### config.mk
export PLATFORM = ihp-sg13g2
export DESIGN_NAME = alu_request_arbiter
export DESIGN_NICKNAME = d
export VERILOG_FILES = /design/src/rtl/alu_request_arbiter.sv
export SDC_FILE = /design/constraint.sdc
export NUM_CORES = 1
export LEC_CHECK = 0
export ABC_AREA = 1
export BUFFER_PORTS_ARGS = -buffer_cell sg13g2_buf_1
export CAP_MARGIN = 15
export CORE_MARGIN = 22
export CORE_UTILIZATION = 45
export CTS_CLUSTER_SIZE = 4
export DETAILED_ROUTE_END_ITERATION = 7
export PLACE_DENSITY_LB_ADDON = 0.12
export SETUP_SLACK_MARGIN = 0.3
export SLEW_MARGIN = 10
export SYNTH_ARGS = -nofsm -noshare
export SYNTH_HDL_FRONTEND = slang
export SYNTH_SLANG_ARGS = --single-unit
export TNS_END_PERCENT = 100
### constraint.sdc
create_clock -name clk -period 1.85 [get_ports clk]
set_input_delay 0.37 -clock clk [delete_from_list [all_inputs] [get_ports clk]]
set_output_delay 0.37 -clock clk [all_outputs]
set_load 0.01 [all_outputs]
### src/rtl/alu_request_arbiter.sv
// alu_request_arbiter
//   Shares one I-type ALU between two requesters. A round-robin arbiter
//   accepts one request at a time. The accepted operands are driven to the
//   ALU for a single ISSUE cycle, and the ALU status and result are sampled
//   ALU_LATENCY cycles later. The response is then held until the owning
//   requester accepts it.
//
//   Handshakes: a transfer happens on a rising clk edge where valid and
//   ready are both high. Ready never depends on the same requester's data.
//   Valid/data stay stable until the transfer edge.
//
// Ports
//   clk, rst_n                 clock, asynchronous active-low reset
//   req_valid/req_ready [1:0]  per-requester request handshake
//   req_opcode_i, req_funct3_i, req_rs1_i, req_imm_i   request operands
//   rsp_valid [1:0]            one-hot response valid (bit = owner)
//   rsp_ready [1:0]            per-requester response accept
//   rsp_result, rsp_error      shared response payload
//   alu_opcode, alu_subfunction_3, alu_rs1, alu_imm    ALU operands
//   alu_active, alu_decoding_error, alu_result         registered ALU outputs
//   dbg_state                  current FSM state (IDLE=0 ISSUE=1 WAIT=2 RESPOND=3)
module alu_request_arbiter #(
  parameter int unsigned ALU_LATENCY = 1
) (
  input  logic        clk,
  input  logic        rst_n,
  input  logic [1:0]  req_valid,
  output logic [1:0]  req_ready,
  input  logic [6:0]  req_opcode_0,
  input  logic [6:0]  req_opcode_1,
  input  logic [2:0]  req_funct3_0,
  input  logic [2:0]  req_funct3_1,
  input  logic [31:0] req_rs1_0,
  input  logic [31:0] req_rs1_1,
  input  logic [31:0] req_imm_0,
  input  logic [31:0] req_imm_1,
  output logic [1:0]  rsp_valid,
  input  logic [1:0]  rsp_ready,
  output logic [31:0] rsp_result,
  output logic        rsp_error,
  output logic [6:0]  alu_opcode,
  output logic [2:0]  alu_subfunction_3,
  output logic [31:0] alu_rs1,
  output logic [31:0] alu_imm,
  input  logic        alu_active,
  input  logic        alu_decoding_error,
  input  logic [31:0] alu_result,
  output logic [1:0]  dbg_state
);

  // Out-of-range latencies are clamped so the 3-bit counter never wraps.
  localparam int unsigned LAT_C = (ALU_LATENCY < 1) ? 1 :
                                  ((ALU_LATENCY > 7) ? 7 : ALU_LATENCY);
  localparam logic [2:0]  LAT   = 3'(LAT_C);

  typedef enum logic [1:0] {
    S_IDLE    = 2'd0,
    S_ISSUE   = 2'd1,
    S_WAIT    = 2'd2,
    S_RESPOND = 2'd3
  } state_t;

  state_t      state;
  state_t      state_next;
  logic        last_grant;
  logic        grant_idx;
  logic        handshake;
  logic [2:0]  wait_cnt;
  logic        op_idx;
  logic [6:0]  op_opcode;
  logic [2:0]  op_funct3;
  logic [31:0] op_rs1;
  logic [31:0] op_imm;

  // State register
  always_ff @(posedge clk or negedge rst_n) begin
    if (!rst_n) state <= S_IDLE;
    else        state <= state_next;
  end

  // Next state and FSM-driven outputs
  always_comb begin
    state_next = state;
    req_ready  = 2'b00;
    rsp_valid  = 2'b00;
    alu_opcode = 7'h00;
    handshake  = 1'b0;
    // On contention, the requester that did not win last time is granted.
    // With a single valid request, bit 1 alone selects requester 1.
    grant_idx  = (&req_valid) ? ~last_grant : req_valid[1];
    case (state)
      S_IDLE: begin
        // rst_n gating keeps ready low for the whole reset assertion.
        if (rst_n && (|req_valid)) begin
          req_ready  = grant_idx ? 2'b10 : 2'b01;
          handshake  = 1'b1;
          state_next = S_ISSUE;
        end
      end
      S_ISSUE: begin
        alu_opcode = op_opcode;
        state_next = S_WAIT;
      end
      S_WAIT: begin
        if (wait_cnt == 3'd1) state_next = S_RESPOND;
      end
      S_RESPOND: begin
        rsp_valid = op_idx ? 2'b10 : 2'b01;
        if (rsp_ready[op_idx]) state_next = S_IDLE;
      end
      default: state_next = S_IDLE;
    endcase
  end

  // Operand capture, wait counter and response sampling
  always_ff @(posedge clk or negedge rst_n) begin
    if (!rst_n) begin
      last_grant <= 1'b1;
      wait_cnt   <= 3'd0;
      op_idx     <= 1'b0;
      op_opcode  <= 7'h00;
      op_funct3  <= 3'h0;
      op_rs1     <= 32'h0;
      op_imm     <= 32'h0;
      rsp_result <= 32'h0;
      rsp_error  <= 1'b0;
    end else begin
      if (handshake) begin
        op_idx     <= grant_idx;
        last_grant <= grant_idx;
        op_opcode  <= grant_idx ? req_opcode_1 : req_opcode_0;
        op_funct3  <= grant_idx ? req_funct3_1 : req_funct3_0;
        op_rs1     <= grant_idx ? req_rs1_1    : req_rs1_0;
        op_imm     <= grant_idx ? req_imm_1    : req_imm_0;
      end
      if (state == S_ISSUE) wait_cnt <= LAT;
      if (state == S_WAIT) begin
        wait_cnt <= wait_cnt - 3'd1;
        if (wait_cnt == 3'd1) begin
          // An inactive ALU means it refused the opcode: report a timeout.
          rsp_result <= alu_active ? alu_result : 32'h0;
          rsp_error  <= alu_active ? alu_decoding_error : 1'b1;
        end
      end
    end
  end

  // Non-opcode operands simply hold the captured values; the ALU ignores
  // them while alu_opcode is zero.
  assign alu_subfunction_3 = op_funct3;
  assign alu_rs1           = op_rs1;
  assign alu_imm           = op_imm;
  assign dbg_state         = state;

endmodule

# ---- Yosys cells after proc, flatten, opt, wreduce, memory -nomap -nowiden
# Cells that the tools add are included.
dict set report totals {
  inputBits 188
  regBits 114
  elab_cells 50
}
dict set report op_classes {
  mux 23
  eq_ne 7
  n_reduce_logical 7
  bitwise_logic 1
  n_lt_le_gt_ge 1
  n_addsub 1
}
# op count
set ops {}
lappend ops {{32-bit two-way mux} 3}
lappend ops {{2-bit two-way mux} 8}
lappend ops {{7-bit two-way mux} 2}
lappend ops {{3-bit two-way mux} 3}
lappend ops {{2-bit one-hot mux with 4 select lines} 1}
lappend ops {{1-bit two-way mux} 6}
lappend ops {{2-bit inequality test, second input constant} 3}
lappend ops {{2-bit equality test, second input constant} 2}
lappend ops {{2-bit AND reduction} 2}
lappend ops {{3-bit by 1-bit equality test with 1-bit output, second input constant} 1}
lappend ops {{3-bit AND reduction} 1}
lappend ops {{3-bit by 1-bit subtractor with 3-bit output, second input constant} 1}
lappend ops {{2-bit by 1-bit equality test with 1-bit output, second input constant} 1}
lappend ops {{2-bit logical NOT} 1}
lappend ops {{1-bit by 2-bit < comparator with 1-bit output, second input constant} 1}
lappend ops {{2-bit nonzero test} 1}
lappend ops {{2-bit OR reduction} 1}
lappend ops {{1-bit logical AND} 1}
lappend ops {{1-bit NOT} 1}

# ---- Depth between registers and ports, before layout
dict set report depth {
  depth_word 5
  mapped_depth 9
  ltp_nobuf 7
}

# ---- Worst setup path before layout
# No wires, ideal clock.
dict set report synth_path {
  path_type {in2out}
  from {input req_valid[0]}
  to {output req_ready[1]}
  t_arrival_ns 0.904
  setup_slack_ns 0.576
  stages 7
  n_path_buf 3
  path_cell_list {inv_2 o21ai_1 buf_8 buf_16 buf_8 nand2b_1 inv_1}
}
dict set report synth_via {
  elab_chain_cells 5
  word_cells_on_any_way 7
  cone_classes {mux: 4; reduce/logical: 3}
}
# item line_no
set synth_lines {}
lappend synth_lines {{from (decl)} 27} ;# input logic [1:0] req_valid,
lappend synth_lines {{2-bit AND reduction} 90} ;# grant_idx = (&req_valid) ? ~last_grant : req_valid[1];
lappend synth_lines {{1-bit two-way mux} 90}
lappend synth_lines {{2-bit two-way mux} 95} ;# req_ready = grant_idx ? 2'b10 : 2'b01;
lappend synth_lines {{2-bit two-way mux *} 94} ;# if (rst_n && (|req_valid)) begin
lappend synth_lines {{2-bit two-way mux *} 91} ;# case (state)
lappend synth_lines {{to (decl)} 28} ;# output logic [1:0] req_ready,
# Mark *: on every way between the ends. The rest lies on a longest branch, timed or not.

# ---- Worst setup path after layout
dict set report layout_path {
  from {register state[0], in the netlist dbg_state[0]}
  to {output alu_opcode[3]}
}
dict set report layout_via {
  elab_chain_cells 2
}
# item line_no
set layout_lines {}
lappend layout_lines {{from (decl)} 63} ;# state_t state;
lappend layout_lines {{from (signal assigned)} 78} ;# else state <= state_next;
lappend layout_lines {{2-bit by 1-bit equality test with 1-bit output} 91}
lappend layout_lines {{7-bit two-way mux} 91}
lappend layout_lines {{to (decl)} 41} ;# output logic [6:0] alu_opcode,
# Every way passes these cells.

==> impl_summary.md <==
CTS
The level count of the clock H-tree is 5. Clock-pin slew was measured on the worst setup and hold paths at 20 ps. The clock tree from TritonCTS is done. The total CTS buffers is 49. The clock insertion delay at the later pin of the skew report is 360 ps.

The buffer type at the clock tree root is buf_8. The clock net sink count is 114. The number of buffers between clock root and the deepest sink is 3.

Floorplan
The initial standard-cell utilization of the core is 45.9%. The die is 201 microns wide. The floorplan has 41 rows.

The die covers 40600 sq um. The I/O pin total is 301. In this run the vertical extent of the chip is 201 microns. The core area is 24300 sq um. The number of tap instances is 0.

Yosys
The post-synthesis net count is 948. The number of warnings reported in the yosys synthesis log is 1. The gate count after technology mapping is 760.

The synthesized area per cell is 14.7 sq um. The synthesized netlist devotes 9.35% of its cell area to compound gates. The synthesized netlist contains 21 unique library cells. Ranked by total cell area, the synthesized netlist is headed by dfrbpq_1 (50%), nand2_1 (16%), o21ai_1 (9.3%).

The sequential share of the synthesized area is 50.1%. The dominant combinational cell family by area after synthesis is simple AND/OR/NAND/NOR gates. The share of the synthesized area in the top cell type is 50.1%. The multiplexer share of the synthesized area is 0%.

The synthesized design contains 114 register bits. The synthesized netlist devotes 26.4% of its cell area to simple gates. The most area-hungry cell type in the Yosys netlist is dfrbpq_1. The cell area after technology mapping is 11200 sq um. Summing the areas of all xor and xnor instances in the mapped netlist gives 0% of the synthesized area.

Finish
The number of filler instances in the final layout is 1388. The fraction of layout instances using a drive strength above 1 is 10.8%. The diode insertion count for antenna repair is 0. At the end of the flow, the number of nets in the layout was 1344. The post-synthesis to final-layout area growth is 31.8%.

Setup path
The endpoint identified for the worst register-to-register timing path is alu_subfunction_3[1]. STA puts the critical path data required time at 1480 ps. The reg-to-reg critical path startpoint is dbg_state[1]. The worst setup slack for register-to-register paths is 560 ps. The worst setup path startpoint is dbg_state[0]. Following the worst setup path forward leads to its endpoint at alu_opcode[3]. The worst setup path is launched from a register. The setup path with the least slack is of type reg2out. The cell count of the worst reg-to-reg path is 8.

For the worst setup path, the data arrival time is 1070 ps. The worst setup path is captured at a primary output. The maximum net fanout on the critical path is 7.

Power and ir drop
The proportion of power drawn by combinational gates is 22.2%. Overall power consumption after layout is estimated at 0.0111 W. Summed over all cells, the static leakage comes to 679 nW. Cell internal power was estimated by the tool at 0.00829 W. The register share of total power is 45.7%.

The power share of the clock group is 32.1%. The switching power share of the total is 25.4%. The net switching power figure is 0.00283 W. For this design the ratio of total power to cell area is 756 nW/um^2.

The worst voltage drop across the vdd grid is 13.5 mV.

STA
The number of max-fanout violations in the final report was 1. The setup skew after layout is 4.99 ps. The final-layout setup total negative slack is 0 ps. The final hold violation count is 0. The final number of max-transition violations came to 0.

The peak clock frequency supported by timing is 694 MHz. For the pin with the worst max-slew slack, the measured transition is 253 ps. In the finished design, the share of the clock period the worst path needs comes to 77.9%. Setup violations remaining at the end of the flow were counted as 0. The worst setup margin is 408 ps. Setup repair after global routing left no endpoint under its margin. The worst pin sits at a relative slew slack of 89.9%. After layout, the minimum clock period comes to 1440 ps. The worst slack on hold paths is 183 ps.

Placement
The post-place setup slack is 174 ps. The HPWL after detailed placement is 23600 microns. Buffers placed on the I/O ports in this run total 300. The congestion estimate from routability-driven global placement came to 0.609.

Global route
The initial antenna violation count is 0. For this run the aggregate overflow at the end of global routing stands at 0. For this run, global-route usage on Metal2 was measured as 21.6%. The Metal3 routing resource usage after global routing is 15.5%. The via count of the first global-routing pass was 6027.

The global routing Metal4 resource utilization is 0%. For this run, the total global-route usage over all layers was measured as 9.13%. In this run the most used layer during global routing was Metal2. Entering global routing, the biggest net connects 17 pins.

The global-route wire length before repair is 41200 microns.

Detailed routing
The overall via count from detail_route is 5669. The number of DRC markers in iteration 0 is 193. For this block, the routed nets add up to 28100 microns of wire.

The total iterations of the first detailed-routing run is 4. The count of antenna-violating nets left after detailed routing is 0. In the routed design, unresolved DRC markers number 0.

Dividing the detail-routed via count by the number of cells gives 4.85. After detailed routing, the average wire length per cell comes to 24.0 microns.

Outcome
The checks that failed: fanout limit. The run finished, with violations left.

Job
Max-cap violations in this run came to 0.

Min path
The type of the tightest min-delay check is in2reg. The worst hold path begins at alu_result[23].
[cell families after synthesis]
kind of cell    Yosys count
simple gates            366
flops                   114
compound gates          115
buf+inv                 165
[cells in the final DEF (no fill, tap or decap), types with 2 or more instances in the layout]
cell type	instances
buf_16	16
dfrbpq_2	2
nor2_1	10
nand2_2	52
nand3_1	36
o21ai_1	114
nor2b_1	8
nor3_1	2
buf_1	377
buf_8	34
dfrbpq_1	112
inv_1	128
inv_4	2
buf_2	11
nand2_1	253
inv_2	4
[through the flow]
stage / instances / util [%] / cell area (sq um)
2_1_floorplan: 760 / - / 11200
3_3_place_gp: 1102 / 53.8 / 13100
3_5_place_dp: 1102 / 53.8 / 13100
4_1_cts: 1166 / 60.4 / 14700
5_1_grt: 1168 / 60.5 / 14700
6_report: 1168 / 60.5 / 14700
[synth_stat cells]
library cell and n:
a21oi_1 1, and2_2 1, buf_1 3, buf_16 6, buf_2 11, buf_4 8, buf_8 17, dfrbpq_1 114
inv_1 115, inv_2 3, inv_4 2, nand2_1 253, nand2_2 52, nand2b_1 1, nand3_1 36, nor2_1 11
nor2b_1 8, nor2b_2 1, nor3_1 2, nor3_2 1, o21ai_1 114
[repair_timing]
item,in CTS,in global routing
resized for setup,3,5
setup buffers,1,2
hold endpoints to repair,0,0
endpoints found under the setup margin,3,6
cloned,0,0
hold buffers,0,0
pin swaps,1,3
[how the worst min path moves through the flow]
stage	slack (ps)	cells after the start	to
global route	170	3	rsp_result[23]
global placement	280	2	alu_rs1[29]
floorplan	270	2	op_opcode[0]
CTS	150	3	rsp_result[23]
finish	180	3	rsp_result[23]
detailed placement	280	2	op_opcode[5]
[worst max-delay path: stages (launching register included)]
cell and delay (ps):
dfrbpq_2 210, inv_4 40, nor2_1 70, inv_2 70
buf_2 110, nor2b_1 100, buf_2 120
[registers in the layout, summed over array words and instances (netlist names)]
signal,cells
op_idx,1
dbg_state,2
rsp_error,1
wait_cnt,3
last_grant,1
alu_subfunction_3,3
rsp_result,32
op_opcode,7
alu_rs1,32
alu_imm,32
[power groups by stage]
stage | combinational (W) | clock, W | sequential [W]
2_1_floorplan | 0.00148 | 0 | 0.00523
3_3_place_gp | 0.00249 | 0 | 0.00510
3_5_place_dp | 0.00251 | 0 | 0.00511
4_1_cts | 0.00252 | 0.00360 | 0.00510
5_1_grt | 0.00280 | 0.00374 | 0.00517
6_report | 0.00247 | 0.00357 | 0.00508
[routing by layer]
metal	vias to the layer above	part of all wire, %	wire length [microns]
Metal1	3209	-	-
Metal2	2416	52	14500
Metal3	44	47	13200
Metal4	0	1.4	381
Metal5	-	0	0
[final cells by class]
cell class	count	area [sq um]	share of cell area (%)
Multi-Input combinational cell	481	4000	27.2
Timing Repair Buffer	390	2870	19.5
Clock inverter	14	76.2	0.518
Inverter	120	671	4.56
Sequential cell	114	5590	38.0
Clock buffer	49	1500	10.2
Power figures use the tool's default switching activity.
